The PDK used here is IHP SG13G2 with a modified .lib file: the timing, capacitance and power values were changed, while the .lef, .gds and wire RC files are unchanged. All results below are for the modified .lib, and differ from what the original PDK gives.

<file path="src/rtl/ask_frame_ctrl.sv">
// Frame sequencer feeding the 2ASK modulator: preamble, MSB-first payload from a
// one-byte holding register, zero-level guard tail, with done/underrun/abort handling.
module ask_frame_ctrl #(
    parameter int unsigned SYM_DIV   = 16,
    parameter logic [7:0]  PRE_BYTE  = 8'hAA,
    parameter int unsigned PRE_BYTES = 2,
    parameter int unsigned GUARD     = 4
) (
    input  logic       clk,
    input  logic       rst_n,
    input  logic       start,
    input  logic [7:0] len,
    input  logic       abort,
    input  logic [7:0] tx_data,
    input  logic       tx_valid,
    output logic       tx_ready,
    output logic       sym_bit,
    output logic       sym_strobe,
    output logic       busy,
    output logic       done,
    output logic       err_underrun
);

    localparam int unsigned   CW         = (SYM_DIV > 1) ? $clog2(SYM_DIV) : 1;
    localparam logic [CW-1:0] SYM_LAST   = CW'(SYM_DIV - 1);
    localparam logic [7:0]    PRE_LAST   = 8'(PRE_BYTES - 1);
    localparam logic [7:0]    GUARD_LAST = (GUARD > 0) ? 8'(GUARD - 1) : 8'd0;
    localparam bit            HAS_GUARD  = (GUARD > 0);

    typedef enum logic [1:0] {
        ST_IDLE = 2'd0,
        ST_PRE  = 2'd1,
        ST_PAY  = 2'd2,
        ST_TAIL = 2'd3
    } state_t;

    state_t        state_r, state_n;
    logic [CW-1:0] sym_cnt_r, sym_cnt_n;
    logic [2:0]    bit_cnt_r, bit_cnt_n;
    logic [7:0]    byte_cnt_r, byte_cnt_n;
    logic [7:0]    tail_cnt_r, tail_cnt_n;
    logic [7:0]    fetched_r, fetched_n;
    logic [7:0]    len_r, len_n;
    logic [7:0]    shift_r, shift_n;
    logic [7:0]    hold_data_r, hold_data_n;
    logic          hold_valid_r, hold_valid_n;

    logic tx_ready_r, sym_bit_r, sym_strobe_r, busy_r, done_r, err_underrun_r;
    logic xfer_s, pay_load_s, data_end_s, finish_s, under_s;
    logic tx_ready_n, sym_bit_n, sym_strobe_n, busy_n;

    assign tx_ready     = tx_ready_r;
    assign sym_bit      = sym_bit_r;
    assign sym_strobe   = sym_strobe_r;
    assign busy         = busy_r;
    assign done         = done_r;
    assign err_underrun = err_underrun_r;

    // Next-state, counters, holding register and next output values
    always_comb begin
        state_n      = state_r;
        sym_cnt_n    = sym_cnt_r;
        bit_cnt_n    = bit_cnt_r;
        byte_cnt_n   = byte_cnt_r;
        tail_cnt_n   = tail_cnt_r;
        fetched_n    = fetched_r;
        len_n        = len_r;
        shift_n      = shift_r;
        hold_data_n  = hold_data_r;
        hold_valid_n = hold_valid_r;
        pay_load_s   = 1'b0;
        data_end_s   = 1'b0;
        finish_s     = 1'b0;
        under_s      = 1'b0;
        xfer_s       = tx_valid && tx_ready_r;

        if (state_r == ST_IDLE) begin
            if (start) begin
                state_n      = ST_PRE;
                len_n        = len;
                shift_n      = PRE_BYTE;
                sym_cnt_n    = '0;
                bit_cnt_n    = 3'd0;
                byte_cnt_n   = 8'd0;
                tail_cnt_n   = 8'd0;
                fetched_n    = 8'd0;
                hold_valid_n = 1'b0;
            end else begin
                state_n = ST_IDLE;
            end
        end else if (abort) begin
            state_n      = ST_IDLE;
            hold_valid_n = 1'b0;
        end else begin
            if (xfer_s) begin
                hold_data_n  = tx_data;
                hold_valid_n = 1'b1;
                fetched_n    = fetched_r + 8'd1;
            end else begin
                hold_valid_n = hold_valid_r;
            end

            if (sym_cnt_r == SYM_LAST) begin
                sym_cnt_n = '0;
                if (state_r == ST_TAIL) begin
                    if (tail_cnt_r == GUARD_LAST) begin
                        finish_s = 1'b1;
                    end else begin
                        tail_cnt_n = tail_cnt_r + 8'd1;
                    end
                end else if (bit_cnt_r != 3'd7) begin
                    shift_n   = {shift_r[6:0], 1'b0};
                    bit_cnt_n = bit_cnt_r + 3'd1;
                end else begin
                    bit_cnt_n = 3'd0;
                    if (state_r == ST_PRE) begin
                        if (byte_cnt_r == PRE_LAST) begin
                            byte_cnt_n = 8'd0;
                            if (len_r != 8'd0) begin
                                pay_load_s = 1'b1;
                            end else begin
                                data_end_s = 1'b1;
                            end
                        end else begin
                            shift_n    = PRE_BYTE;
                            byte_cnt_n = byte_cnt_r + 8'd1;
                        end
                    end else begin
                        if ((byte_cnt_r + 8'd1) == len_r) begin
                            data_end_s = 1'b1;
                        end else begin
                            byte_cnt_n = byte_cnt_r + 8'd1;
                            pay_load_s = 1'b1;
                        end
                    end
                end
            end else begin
                sym_cnt_n = sym_cnt_r + CW'(1);
            end

            // A byte arriving in the boundary cycle itself bypasses the holding register
            if (pay_load_s) begin
                state_n = ST_PAY;
                if (hold_valid_r) begin
                    shift_n      = hold_data_r;
                    hold_valid_n = 1'b0;
                end else if (xfer_s) begin
                    shift_n      = tx_data;
                    hold_valid_n = 1'b0;
                end else begin
                    state_n      = ST_IDLE;
                    under_s      = 1'b1;
                    hold_valid_n = 1'b0;
                end
            end else begin
                under_s = 1'b0;
            end

            if (data_end_s) begin
                if (HAS_GUARD) begin
                    state_n    = ST_TAIL;
                    tail_cnt_n = 8'd0;
                end else begin
                    finish_s = 1'b1;
                end
            end else begin
                finish_s = finish_s;
            end

            if (finish_s) begin
                state_n = ST_IDLE;
            end else begin
                state_n = state_n;
            end
        end

        busy_n       = (state_n != ST_IDLE);
        sym_bit_n    = ((state_n == ST_PRE) || (state_n == ST_PAY)) ? shift_n[7] : 1'b0;
        sym_strobe_n = busy_n && (sym_cnt_n == '0);
        tx_ready_n   = busy_n && !hold_valid_n && (fetched_n < len_n);
    end

    // Frame state, counters and holding register
    always_ff @(posedge clk or negedge rst_n) begin
        if (!rst_n) begin
            state_r      <= ST_IDLE;
            sym_cnt_r    <= '0;
            bit_cnt_r    <= 3'd0;
            byte_cnt_r   <= 8'd0;
            tail_cnt_r   <= 8'd0;
            fetched_r    <= 8'd0;
            len_r        <= 8'd0;
            shift_r      <= 8'd0;
            hold_data_r  <= 8'd0;
            hold_valid_r <= 1'b0;
        end else begin
            state_r      <= state_n;
            sym_cnt_r    <= sym_cnt_n;
            bit_cnt_r    <= bit_cnt_n;
            byte_cnt_r   <= byte_cnt_n;
            tail_cnt_r   <= tail_cnt_n;
            fetched_r    <= fetched_n;
            len_r        <= len_n;
            shift_r      <= shift_n;
            hold_data_r  <= hold_data_n;
            hold_valid_r <= hold_valid_n;
        end
    end

    // Output flops, loaded from next-state values so outputs line up with the state
    always_ff @(posedge clk or negedge rst_n) begin
        if (!rst_n) begin
            tx_ready_r     <= 1'b0;
            sym_bit_r      <= 1'b0;
            sym_strobe_r   <= 1'b0;
            busy_r         <= 1'b0;
            done_r         <= 1'b0;
            err_underrun_r <= 1'b0;
        end else begin
            tx_ready_r     <= tx_ready_n;
            sym_bit_r      <= sym_bit_n;
            sym_strobe_r   <= sym_strobe_n;
            busy_r         <= busy_n;
            done_r         <= finish_s;
            err_underrun_r <= under_s;
        end
    end

endmodule

</file>
<file path="config.mk">
export PLATFORM = ihp-sg13g2
export DESIGN_NAME = ask_frame_ctrl
export DESIGN_NICKNAME = d
export VERILOG_FILES = /design/src/rtl/ask_frame_ctrl.sv
export SDC_FILE = /design/constraint.sdc
export NUM_CORES = 1
export LEC_CHECK = 0
export ABC_CLOCK_PERIOD_IN_PS = 2200
export BUFFER_PORTS_ARGS = -buffer_cell sg13g2_buf_2
export CAP_MARGIN = 20
export CORE_MARGIN = 24
export CORE_UTILIZATION = 58
export CTS_CLUSTER_DIAMETER = 60
export CTS_CLUSTER_SIZE = 7
export DETAILED_ROUTE_END_ITERATION = 8
export GPL_ROUTABILITY_DRIVEN = 0
export GPL_TIMING_DRIVEN = 0
export LIB_FILES = /design/modified/sg13g2_stdcell_typ_1p20V_25C.lib
export PLACE_DENSITY = 0.79
export SLEW_MARGIN = 15
export SYNTH_ARGS = -nofsm -noshare
export SYNTH_HDL_FRONTEND = slang
export SYNTH_SLANG_ARGS = --single-unit
</file>
<file path="constraint.sdc">
create_clock -name clk -period 2.2 [get_ports clk]
set_input_delay 0.44 -clock clk [delete_from_list [all_inputs] [get_ports clk]]
set_output_delay 0.44 -clock clk [all_outputs]
set_load 0.02 [all_outputs]
</file>
<file path="ihp-sg13g2_excerpts/config.mk">
# Excerpt of ihp-sg13g2/config.mk
# A value set with ?= is a default, which the design's own settings replace.
export DONT_USE_CELLS += \
sg13g2_lgcp_1 \
sg13g2_sighold \
sg13g2_slgcp_1 \
sg13g2_dfrbp_2
export IO_PLACER_V ?= Metal2
export IO_PLACER_H ?= Metal3
export CORE_MARGIN ?= 17.5
export PLACE_DENSITY ?= 0.65
export MIN_ROUTING_LAYER    ?= Metal2
export MAX_ROUTING_LAYER    ?= Metal5
</file>
<file path="ihp-sg13g2_excerpts/tech.lef">
# Excerpt of ihp-sg13g2/lef/sg13g2_tech.lef
LAYER Metal1
  TYPE ROUTING ;
  DIRECTION HORIZONTAL ;
  PITCH 0.42 ;
  WIDTH 0.16 ;
END Metal1
LAYER Metal2
  TYPE ROUTING ;
  DIRECTION VERTICAL ;
  PITCH 0.48 ;
  WIDTH 0.20 ;
END Metal2
LAYER Metal3
  TYPE ROUTING ;
  DIRECTION HORIZONTAL ;
  PITCH 0.42 ;
  WIDTH 0.20 ;
END Metal3
LAYER Metal4
  TYPE ROUTING ;
  DIRECTION VERTICAL ;
  PITCH 0.48 ;
  WIDTH 0.20 ;
END Metal4
LAYER Metal5
  TYPE ROUTING ;
  DIRECTION HORIZONTAL ;
  PITCH 0.42 ;
  WIDTH 0.20 ;
END Metal5
# Excerpt of ihp-sg13g2/lef/sg13g2_stdcell.lef
SITE CoreSite
  CLASS CORE ;
  SIZE 0.48 BY 3.78 ;
END CoreSite
</file>
<file path="ihp-sg13g2_excerpts/setRC.tcl">
# Excerpt of ihp-sg13g2/setRC.tcl
# kohm/um and pF/um, for estimates until the routed wires are extracted.
set_layer_rc -layer Metal2 -resistance 2.53519E-03 -capacitance 1.69121E-04
set_layer_rc -layer Metal3 -resistance 1.54329E-03 -capacitance 1.82832E-04
set_layer_rc -layer Metal4 -resistance 6.31424E-04 -capacitance 1.66454E-04
set_layer_rc -layer Metal5 -resistance 6.84051E-04 -capacitance 8.57431E-05
set_wire_rc -signal -resistance 2.07259E-03 -capacitance 1.73072E-04
set_wire_rc -clock -resistance 2.48603E-03 -capacitance 1.44812E-04
</file>
<file path="ihp-sg13g2_excerpts/modified/cells.lib">
/* modified .lib: these are not the original PDK's values */
/* An excerpt, not the whole library; the values are the modified ones that the flow read. Cells:
   for some kinds of gate, the type with the most total area after synthesis. Some cells of the
   worst setup path after synthesis are included. Delay tables are given for some arcs of that path,
   cut to the rows and columns near its slews and loads. Where several tables fit an arc's edges,
   the slowest sets its delay; tables that set no delay on this path are left out. Further tables
   are examples, with their first few index points only. Other cells, attributes and tables are
   omitted. */
/* /design/modified/sg13g2_stdcell_typ_1p20V_25C.lib (modified) */
library (sg13g2_stdcell_typ_1p20V_25C) {
  delay_model : table_lookup;
  capacitive_load_unit (1,pf);
  leakage_power_unit : "1pW";
  time_unit : "1ns";
  voltage_unit : "1V";
  input_threshold_pct_fall : 50;
  input_threshold_pct_rise : 50;
  nom_voltage : 1.2;
  output_threshold_pct_fall : 50;
  output_threshold_pct_rise : 50;
  slew_lower_threshold_pct_fall : 20;
  slew_lower_threshold_pct_rise : 20;
  slew_upper_threshold_pct_fall : 80;
  slew_upper_threshold_pct_rise : 80;
  power_lut_template (POWER_7x7ds1) {
    variable_1 : input_transition_time;
    variable_2 : total_output_net_capacitance;
  }
  lu_table_template (TIMING_DELAY_7x7ds1) {
    variable_1 : input_net_transition;
    variable_2 : total_output_net_capacitance;
  }
  power_lut_template (passive_POWER_7x1ds1) {
    variable_1 : input_transition_time;
  }
  cell (sg13g2_a21oi_1) {
    area : 9.072;
    cell_leakage_power : 80.1339;
    pin (Y) {
      direction : "output";
      function : "!((A1*A2)+B1)";
      max_capacitance : 0.3;
    }
    pin (A1) {
      direction : "input";
      capacitance : 0.00298378;
    }
    pin (A2) {
      direction : "input";
      capacitance : 0.003019;
    }
    pin (B1) {
      direction : "input";
      capacitance : 0.00284951;
    }
  }
  cell (sg13g2_a22oi_1) {
    area : 10.8486;
    pin (Y) {
      direction : "output";
      function : "!((A1*A2)+(B1*B2))";
      max_capacitance : 0.3;
      timing () {
        related_pin : "A2";
        timing_sense : negative_unate;
        timing_type : combinational;
        when : "(A1 * B1)";
        cell_rise (TIMING_DELAY_7x7ds1) {
          index_1 ("0.0186, 0.0966");
          index_2 ("0.001, 0.0234");
          values ( \
            "0.049727, 0.155658", \
            "0.0740641, 0.18302" \
          );
        }
      }
    }
    pin (A1) {
      direction : "input";
      capacitance : 0.00307257;
    }
    pin (A2) {
      direction : "input";
      capacitance : 0.00306473;
    }
    pin (B1) {
      direction : "input";
      capacitance : 0.00300749;
    }
    pin (B2) {
      direction : "input";
      capacitance : 0.00298524;
    }
  }
  cell (sg13g2_and2_1) {
    area : 9.072;
    cell_leakage_power : 177.517;
    pin (X) {
      direction : "output";
      function : "(A*B)";
      max_capacitance : 0.3;
    }
    pin (A) {
      direction : "input";
      capacitance : 0.00236458;
    }
    pin (B) {
      direction : "input";
      capacitance : 0.00235859;
    }
  }
  cell (sg13g2_and4_1) {
    area : 14.5152;
    pin (X) {
      direction : "output";
      function : "(A*B*C*D)";
      max_capacitance : 0.3;
      timing () {
        related_pin : "C";
        timing_sense : positive_unate;
        timing_type : combinational;
        cell_rise (TIMING_DELAY_7x7ds1) {
          index_1 ("0.0186, 0.0966, 0.174");
          index_2 ("0.001, 0.0234");
          values ( \
            "0.135677, 0.218892", \
            "0.163985, 0.247489", \
            "0.185561, 0.270213" \
          );
        }
      }
    }
    pin (A) {
      direction : "input";
      capacitance : 0.00220389;
    }
    pin (B) {
      direction : "input";
      capacitance : 0.00232108;
    }
    pin (C) {
      direction : "input";
      capacitance : 0.00231681;
    }
    pin (D) {
      direction : "input";
      capacitance : 0.00232421;
    }
  }
  cell (sg13g2_buf_1) {
    area : 7.2576;
    cell_leakage_power : 163.269;
    pin (X) {
      direction : "output";
      function : "A";
      max_capacitance : 0.3;
    }
    pin (A) {
      direction : "input";
      capacitance : 0.00178808;
    }
  }
  cell (sg13g2_buf_8) {
    area : 23.5872;
    pin (X) {
      direction : "output";
      function : "A";
      max_capacitance : 2.4;
      timing () {
        related_pin : "A";
        timing_sense : positive_unate;
        timing_type : combinational;
        cell_rise (TIMING_DELAY_7x7ds1) {
          index_1 ("0.0186, 0.0966");
          index_2 ("0.001, 0.1872");
          values ( \
            "0.0608987, 0.140295", \
            "0.10211, 0.182788" \
          );
        }
      }
    }
    pin (A) {
      direction : "input";
      capacitance : 0.00676697;
    }
  }
  cell (sg13g2_dfrbpq_1) {
    area : 48.9888;
    cell_leakage_power : 740.248;
    pin (Q) {
      direction : "output";
      function : "IQ";
      max_capacitance : 0.3;
      timing () {
        related_pin : "CLK";
        timing_sense : non_unate;
        timing_type : rising_edge;
        cell_rise (TIMING_DELAY_7x7ds1) {
          index_1 ("0.0186, 0.0966, 0.174");
          index_2 ("0.001, 0.0234");
          values ( \
            "0.167254, 0.237065", \
            "0.207455, 0.277881", \
            "0.234921, 0.305218" \
          );
        }
      }
    }
    pin (CLK) {
      direction : "input";
      capacitance : 0.00224344;
      internal_power () {
        rise_power (passive_POWER_7x1ds1) {
          index_1 ("0.0186, 0.0966, 0.174");
          values ( \
            "0.00983165, 0.00948784, 0.00951134" \
          );
        }
      }
    }
    pin (D) {
      direction : "input";
      capacitance : 0.00114989;
    }
    pin (RESET_B) {
      direction : "input";
      capacitance : 0.00412019;
    }
    ff (IQ,IQN) {
      clear : "RESET_B'";
      clocked_on : "CLK";
      next_state : "D";
    }
  }
  cell (sg13g2_inv_1) {
    area : 5.4432;
    cell_leakage_power : 83.1642;
    pin (Y) {
      direction : "output";
      function : "!(A)";
      max_capacitance : 0.3;
      timing () {
        related_pin : "A";
        timing_sense : negative_unate;
        timing_type : combinational;
        cell_rise (TIMING_DELAY_7x7ds1) {
          index_1 ("0.0186, 0.0966");
          index_2 ("0.001, 0.0234");
          values ( \
            "0.0180969, 0.0747093", \
            "0.0350534, 0.112094" \
          );
        }
      }
    }
    pin (A) {
      direction : "input";
      capacitance : 0.00215059;
    }
  }
  cell (sg13g2_mux2_1) {
    area : 18.144;
    cell_leakage_power : 221.705;
    pin (X) {
      direction : "output";
      function : "(!S*A0)+(S*A1)";
      max_capacitance : 0.3;
      timing () {
        related_pin : "S";
        timing_sense : negative_unate;
        timing_type : combinational;
        when : "(A0 * !A1)";
        cell_fall (TIMING_DELAY_7x7ds1) {
          index_1 ("0.0186, 0.0966, 0.174");
          index_2 ("0.001, 0.0234, 0.039");
          values ( \
            "0.153854, 0.227199, 0.2673", \
            "0.190911, 0.264177, 0.304413", \
            "0.214525, 0.28766, 0.328062" \
          );
        }
      }
      internal_power () {
        related_pin : "S";
        rise_power (POWER_7x7ds1) {
          index_1 ("0.0186, 0.0966");
          index_2 ("0.001, 0.0234, 0.039");
          values ( \
            "0.00599067, 0.00624186, 0.00626001", \
            "0.00593038, 0.00616884, 0.00620739" \
          );
        }
      }
    }
    pin (A0) {
      direction : "input";
      capacitance : 0.00291958;
    }
    pin (A1) {
      direction : "input";
      capacitance : 0.00302884;
    }
    pin (S) {
      direction : "input";
      capacitance : 0.00530283;
    }
  }
  cell (sg13g2_nand2_1) {
    area : 7.2576;
    cell_leakage_power : 72.3086;
    pin (Y) {
      direction : "output";
      function : "!(A*B)";
      max_capacitance : 0.3;
    }
    pin (A) {
      direction : "input";
      capacitance : 0.00265506;
    }
    pin (B) {
      direction : "input";
      capacitance : 0.00273987;
    }
  }
  cell (sg13g2_nand3_1) {
    area : 9.072;
    pin (Y) {
      direction : "output";
      function : "!(A*B*C)";
      max_capacitance : 0.3;
      timing () {
        related_pin : "A";
        timing_sense : negative_unate;
        timing_type : combinational;
        cell_fall (TIMING_DELAY_7x7ds1) {
          index_1 ("0.0186, 0.0966");
          index_2 ("0.001, 0.0234, 0.039");
          values ( \
            "0.0408545, 0.167626, 0.254175", \
            "0.0645612, 0.201885, 0.288927" \
          );
        }
      }
    }
    pin (A) {
      direction : "input";
      capacitance : 0.00264939;
    }
    pin (B) {
      direction : "input";
      capacitance : 0.00276873;
    }
    pin (C) {
      direction : "input";
      capacitance : 0.00274084;
    }
  }
  cell (sg13g2_nor2_1) {
    area : 7.2576;
    cell_leakage_power : 87.0697;
    pin (Y) {
      direction : "output";
      function : "!(A+B)";
      max_capacitance : 0.3;
      timing () {
        related_pin : "A";
        timing_sense : negative_unate;
        timing_type : combinational;
        cell_rise (TIMING_DELAY_7x7ds1) {
          index_1 ("0.0186, 0.0966");
          index_2 ("0.001, 0.0234, 0.039");
          values ( \
            "0.0331388, 0.136604, 0.20753", \
            "0.0518324, 0.161192, 0.232356" \
          );
        }
      }
    }
    pin (A) {
      direction : "input";
      capacitance : 0.00258458;
    }
    pin (B) {
      direction : "input";
      capacitance : 0.0024812;
    }
  }
  cell (sg13g2_o21ai_1) {
    area : 9.072;
    cell_leakage_power : 102.578;
    pin (Y) {
      direction : "output";
      function : "!((A1+A2)*B1)";
      max_capacitance : 0.3;
      timing () {
        related_pin : "A1";
        timing_sense : negative_unate;
        timing_type : combinational;
        cell_rise (TIMING_DELAY_7x7ds1) {
          index_1 ("0.0186, 0.0966, 0.174");
          index_2 ("0.001, 0.0234");
          values ( \
            "0.0454522, 0.152066", \
            "0.0648368, 0.174102", \
            "0.0774411, 0.19296" \
          );
        }
      }
      internal_power () {
        related_pin : "B1";
        rise_power (POWER_7x7ds1) {
          index_1 ("0.0186, 0.0966");
          index_2 ("0.001, 0.0234, 0.039");
          values ( \
            "0.00155353, 0.00202463, 0.00201764", \
            "0.00141284, 0.00180812, 0.00184387" \
          );
        }
      }
    }
    pin (A1) {
      direction : "input";
      capacitance : 0.00380985;
    }
    pin (A2) {
      direction : "input";
      capacitance : 0.00377488;
    }
    pin (B1) {
      direction : "input";
      capacitance : 0.00362688;
    }
  }
  cell (sg13g2_or2_1) {
    area : 9.072;
    cell_leakage_power : 139.023;
    pin (X) {
      direction : "output";
      function : "(A+B)";
      max_capacitance : 0.3;
      timing () {
        related_pin : "A";
        timing_sense : positive_unate;
        timing_type : combinational;
        cell_rise (TIMING_DELAY_7x7ds1) {
          index_1 ("0.0186, 0.0966");
          index_2 ("0.001, 0.0234");
          values ( \
            "0.042275, 0.0917557", \
            "0.0701478, 0.120021" \
          );
        }
      }
    }
    pin (A) {
      direction : "input";
      capacitance : 0.00261688;
    }
    pin (B) {
      direction : "input";
      capacitance : 0.00243495;
    }
  }
  cell (sg13g2_xnor2_1) {
    area : 14.5152;
    cell_leakage_power : 198.662;
    pin (Y) {
      direction : "output";
      function : "!(A^B)";
      max_capacitance : 0.3;
      timing () {
        related_pin : "A";
        timing_sense : positive_unate;
        timing_type : combinational;
        when : "B";
        cell_rise (TIMING_DELAY_7x7ds1) {
          index_1 ("0.0186, 0.0966");
          index_2 ("0.001, 0.0234");
          values ( \
            "0.0517766, 0.100041", \
            "0.0737761, 0.12274" \
          );
        }
      }
    }
    pin (A) {
      direction : "input";
      capacitance : 0.00618397;
    }
    pin (B) {
      direction : "input";
      capacitance : 0.00559714;
    }
  }
}
</file>
(results with the modified .lib)
# Word level (Yosys, flattened, before mapping)
# Index checks and enable logic that the tools add are counted.
# W data, S select, Z words.
# word_totals
inputBits	21
regBits	64
elab_cells	144
output_inout_bits	6
# classes
n_eq_ne	15
n_mux	86
addsub	5
bitwise	2
magnitude_cmp	1
n_reduce_logical	18
# ops
op	n
$mux W8	32
$mux W1	37
$add A8 B1 Y8 const B	3
$mux W3	6
$mux W4	4
$mux W2	7
$eq A8 B1 Y1 const B	1
$eq A8 B2 Y1 const B	1
$eq A8 B8 Y1	1
$lt A8 B8 Y1	1
$reduce_bool A8 Y1	1
$ne A2 B2 Y1 const B	3
$ne A3 B3 Y1 const B	2
$reduce_and A6 Y1	1
$reduce_bool A3 Y1	2
$reduce_and A5 Y1	1
$add A4 B1 Y4 const B	1
$eq A2 B1 Y1 const B	2
$eq A2 B2 Y1 const B	2
$eq A4 B4 Y1 const B	1
$logic_and A1 B1 Y1	4
$logic_not A4 Y1	1
$reduce_and A4 Y1	1
$reduce_bool A2 Y1	2
other kinds (9)	10

# Logic depth before layout (Yosys ltp)
# logic_depth
ltp_word	17
depth_mapped	12
mapped_depth_nobuf	8

# Worst setup path after synthesis
# Ideal clock, no wire load.
# synth_timing
kind	reg-to-reg
start	register byte_cnt_r[2]
end	register shift_r[7]
period_less_slack_ns	1.556
path_slack_ns	0.644
n_path_buf	4
setup_time_ns	0.132
required_ns	2.068
t_arrival_ns	1.424
path_stages_with_launch	13
cell_sequence	dfrbpq_1 -> buf_16 -> and4_1 -> buf_8 -> and4_2 -> xnor2_1 -> nand3_1 -> buf_4 -> a22oi_1 -> or2_1 -> buf_8 -> mux2_1 -> a22oi_1
# synth_via
elab_chain_len	12
elab_cells_between_ends	21
cone_classes	1 x add/sub; 2 x eq/ne; 18 x mux
# synth_lines
element	line	text
start: declaration	40	logic [7:0] byte_cnt_r, byte_cnt_n;
start signal: assignment	200	byte_cnt_r <= byte_cnt_n;
$add A8 B1 Y8	129	if ((byte_cnt_r + 8'd1) == len_r) begin
$eq A8 B8 Y1	129	
$mux W1	129	
$mux W1	116	if (state_r == ST_PRE) begin
$mux W1	111	end else if (bit_cnt_r != 3'd7) begin
$mux W1	105	if (state_r == ST_TAIL) begin
$mux W1	103	if (sym_cnt_r == SYM_LAST) begin
$mux W1	91	end else if (abort) begin
$mux W1	77	if (state_r == ST_IDLE) begin
$mux W8 (*)	142	if (pay_load_s) begin
$mux W8 (*)	91	
$mux W8 (*)	77	
named net shift_n[7]	44	logic [7:0] shift_r, shift_n;
end signal: assignment	204	shift_r <= shift_n;
end: declaration	44	
# The timed path passes the listed nets; every way through them passes the cells marked *. The select of a mux whose other input is x is not followed.
# A chain may end at the register's enable or synchronous reset.

# Worst setup path after layout
# layout_timing
start	register state_r[0]
end	register tx_ready_r, in the netlist tx_ready
# layout_via
elab_chain_len	15
elab_cells_between_ends	34
cone_classes	1 x order compare; 2 x eq/ne; 26 x mux; 5 x reduce/logical
# layout_lines
element	line	text
start: declaration	37	state_t state_r, state_n;
start signal: assignment	197	state_r <= state_n;
$eq A2 B1 Y1	116	
$mux W1	116	
$mux W1	111	
$mux W1	105	
$mux W1	103	
$mux W1	91	
$mux W1	77	
$mux W2	142	
$mux W2	159	if (data_end_s) begin
$mux W2	170	if (finish_s) begin
$mux W2	91	
$mux W2	77	
$reduce_bool A2 Y1	177	busy_n = (state_n != ST_IDLE);
$logic_and A1 B1 Y1	180	tx_ready_n = busy_n && !hold_valid_n && (fetched_n < len_n);
$logic_and A1 B1 Y1 (*)	180	
named net tx_ready_n	50	logic tx_ready_n, sym_bit_n, sym_strobe_n, busy_n;
end signal: assignment	220	tx_ready_r <= tx_ready_n;
end: declaration	48	logic tx_ready_r, sym_bit_r, sym_strobe_r, busy_r, done_r, err_underrun_r;
# Marks and branches as above.

# The excerpt's cells in the synthesized netlist
# synth_cells_by_type
cell_type	n	total_area_um2
dfrbpq_1	64	3135.3
o21ai_1	54	489.9
mux2_1	24	435.5
nand2_1	43	312.1
a21oi_1	34	308.4
nor2_1	39	283.0
nand3_1	23	208.7
xnor2_1	13	188.7
buf_1	25	181.4
inv_1	31	168.7
buf_8	6	141.5
a22oi_1	10	108.5
and2_1	9	81.6
or2_1	7	63.5
and4_1	4	58.1
types not in the excerpt (20)	100	1163.0
all cells	486	7328.0

# Slew, load and delay along the worst setup path after synthesis
# Ideal clock, no wire load.
# synth_path_start
kind	reg-to-reg
launch_clock_arrival_ns	0.0000
# synth_path_arcs
cell_type	pins	edges	input_transition_ns	fanout	load_pF	arc_delay_ns	t_out_ns
dfrbpq_1	CLK to Q	rise to rise	0.0000	1	0.0137	0.1972	0.1972
buf_16	A to X	rise to rise	0.0705	7	0.0268	0.0939	0.2911
and4_1	C to X	rise to rise	0.0252	1	0.0069	0.1599	0.4510
buf_8	A to X	rise to rise	0.0537	8	0.0250	0.0897	0.5407
and4_2	D to X	rise to rise	0.0300	3	0.0115	0.1948	0.7355
xnor2_1	A to Y	rise to rise	0.0601	2	0.0055	0.0733	0.8088
nand3_1	A to Y	rise to fall	0.0574	1	0.0028	0.0633	0.8721
buf_4	A to X	fall to fall	0.0519	5	0.0170	0.0976	0.9697
a22oi_1	B1 to Y	fall to rise	0.0317	2	0.0052	0.0704	1.0401
or2_1	A to X	rise to rise	0.0687	1	0.0069	0.0732	1.1134
buf_8	A to X	rise to rise	0.0300	6	0.0226	0.0761	1.1895
mux2_1	S to X	rise to fall	0.0276	2	0.0060	0.1744	1.3640
a22oi_1	A2 to Y	fall to rise	0.0487	1	0.0011	0.0598	1.4237
# synth_capture
t_arrival_ns	1.4237
required_ns	2.0676
path_slack_ns	0.6438

(results with the modified .lib)
==> out/results.ini <==
[timing]
worst-slew-pin-transition_ns = 0.305
drv_slew = 0
worst_slack_ns = 0.317
rsz0062_at_grt = no
hold_viol = 0
slew-limit-headroom_pct = 87.8
timing.fmax_mhz = 531
fin_crit_sh_pct = 85.6
fanout_violations = 1
tns_ns = 0
fin_skew_ns = 0.00864
min_period_ns = 1.88
setup_viol = 0

[clock_network]
cts-root-buf = buf_4
cts_max_path_buffers = 2
cts_tree = built
cts_setup_buffers = 0
cts_resized = 0
ctsHtreeMaxLevel = 4
ctsHoldBuffers = 0
cts_sinks = 64
clkLatencyLatePin_ns = 0.34
clk_pin_slew_ns = 0.04
cts_buffers = 17

[final_layout]
antenna_cells = 0
drive_above_1_share_pct = 12.3
layout.cells.non_filler = 551
finalNetCount = 574
area_growth_syn_to_layout_pct = 10.7
n_fill_cell = 618

[global_route]
grt_antenna_before_repair = 0
grt_pass1_wl_um = 23000
first_global_vias = 3681
grt_max_degree = 17
grt_usage_pct = 7.70
gr-total-overflow = 0

[drt]
drtPass1Iterations = 5
drt_wl_total_um = 14000
wl_metal4_um = 741
drc_errors = 0
drtAntennaViolNets = 0
dr.first_iter.drc_count = 309
viasPerCell = 6.78
wl_metal3_um = 6030
drt-wirelength-per-cell_um = 25.5
wl_metal2_um = 7260
vias = 3736

[yosys]
synth_top_area_share_pct = 42.8
avgSynthCellArea_um2 = 15.1
ys_seq_area_share_pct = 42.8
yosys-top-cells-count = 64 x dfrbpq_1, 54 x o21ai_1, 43 x nand2_1
synthCells = 486
syn_nets = 507
yosys.area.top_type = dfrbpq_1
syn_area_um2 = 7330
ys_types = 35
yosys_warnings = 1
synth.area.top_cells = dfrbpq_1 43%, o21ai_1 6.7%, mux2_1 5.9%
ys.flop_type = dfrbpq_1
synth-seq-cells = 64
synth_most_common_cell = dfrbpq_1

[worst_setup_path]
required_ns = 2.41
critical_path_class = reg2reg
cp_max_fo = 8
end_kind = register
path_cells = buf_1 -> nor2_1 -> buf_2 -> buf_1 -> nand2_1 -> buf_2 -> buf_2 -> buf_1 -> nand2_1 -> a21oi_1 -> nor3_1 -> nand3b_1 -> nand3_1 -> and4_1
worstPathArrival_ns = 2.09
worstSetupStartpointType = register
cpPeakStageDelay_ns = 0.21
cpMaxStageDelayCell = buf_1

[die]
start_util_pct = 59.5
taps = 0
die_w_um = 160
boundaryPins = 27
fp.dieH_um = 160
core-area_um2 = 12300
die_area_um2 = 25700
fp-row-count = 29

[power_and_ir_drop]
vdd_ir_drop_max_mv = 3.81
p_total_uw = 2650
powerDensity_nw_per_um2 = 327
power.leakage_uw = 0.431

[place]
io_buffers = 24
place_ws_ns = 0.282
dp.final_hpwl_um = 10600
dp.cells = 534

[run_status]
outcome = complete, but fails checks
violations = max-fanout violations

[run]
maxCapViolCount = 0

[min_path]
min_path_type = reg2reg

final cells by class:
type	instances	area, µm²	share of cell area (%)
multi-input combinational	345	3520	43.4
inverter	31	169	2.08
sequential	64	3140	38.6
clock buffer	17	392	4.83
buffer	46	501	6.17
timing repair buffer	48	392	4.83
registers in the layout, summed over array words and instances (netlist names), 2 cells and up:
name and count:
bit_cnt_r 3, state_r 2, sym_cnt_r 4, shift_r 8
hold_data_r 8, len_r 8, fetched_r 8, tail_cnt_r 8
byte_cnt_r 8
per-stage QoR:
stage          instance area (µm²)  util [%]  hold WS, ns
2_1_floorplan                 7330         -        0.260
3_3_place_gp                  7550      61.3        0.269
3_5_place_dp                  7720      62.7        0.277
4_1_cts                       8110      65.9        0.275
5_1_grt                       8110      65.9        0.263
6_report                      8110      65.9        0.287
path summary, 6_finish.rpt:
kind,to,slack (ns),cells after the start,from
worst max register to register,tx_ready,0.32,14,state_r[0]
worst max-delay path,tx_ready,0.32,14,state_r[0]
worst min register to register,bit_cnt_r[2],0.29,2,bit_cnt_r[2]
min in group asynchronous,len_r[1],0.44,2,rst_n
worst min-delay path,bit_cnt_r[2],0.29,2,bit_cnt_r[2]
max in group asynchronous,len_r[6],1.17,4,rst_n
power by group:
group          switching (µW)  internal [µW]
clock                     282            316
combinational             273            159
sequential               49.0           1570
kinds of logic (layout without fill, tap and decap cells):
kind of cell	count (synthesis)	count (layout)	share of synthesized area, %
flops	64	64	42.8
xor+xnor	18	18	3.57
mux	24	24	5.94
simple gates	189	189	23.2
compound gates	114	114	15.4
buf+inv	77	142	9.14
layout by cell type, fill, tap and decap left out, types with 10 or more instances in the layout:
cell type,instances
inv_1,31
nand2_1,43
buf_8,22
a21oi_1,34
nand3_1,23
mux2_1,24
xnor2_1,13
dfrbpq_1,64
nor3_1,16
buf_1,49
nand4_1,10
a22oi_1,10
o21ai_1,54
nor2_1,39
buf_2,37
critical path: cells and delay by family (launching register included):
family | cells | cell delay, ns
AO/OA/AOI/OAI | 1 | 0.06
buffers and inverters | 6 | 0.83
flip-flops | 1 | 0.18
AND/OR/NAND/NOR | 7 | 0.69
routing by layer:
metal	vias up	GRT usage [%]	share of wire (%)
Metal5	-	0	0
Metal2	1735	19.9	52
Metal3	145	11.7	43
Metal4	0	0.157	5.3
Metal1	1856	-	-
No activity file was read; power rests on OpenSTA's default activity.
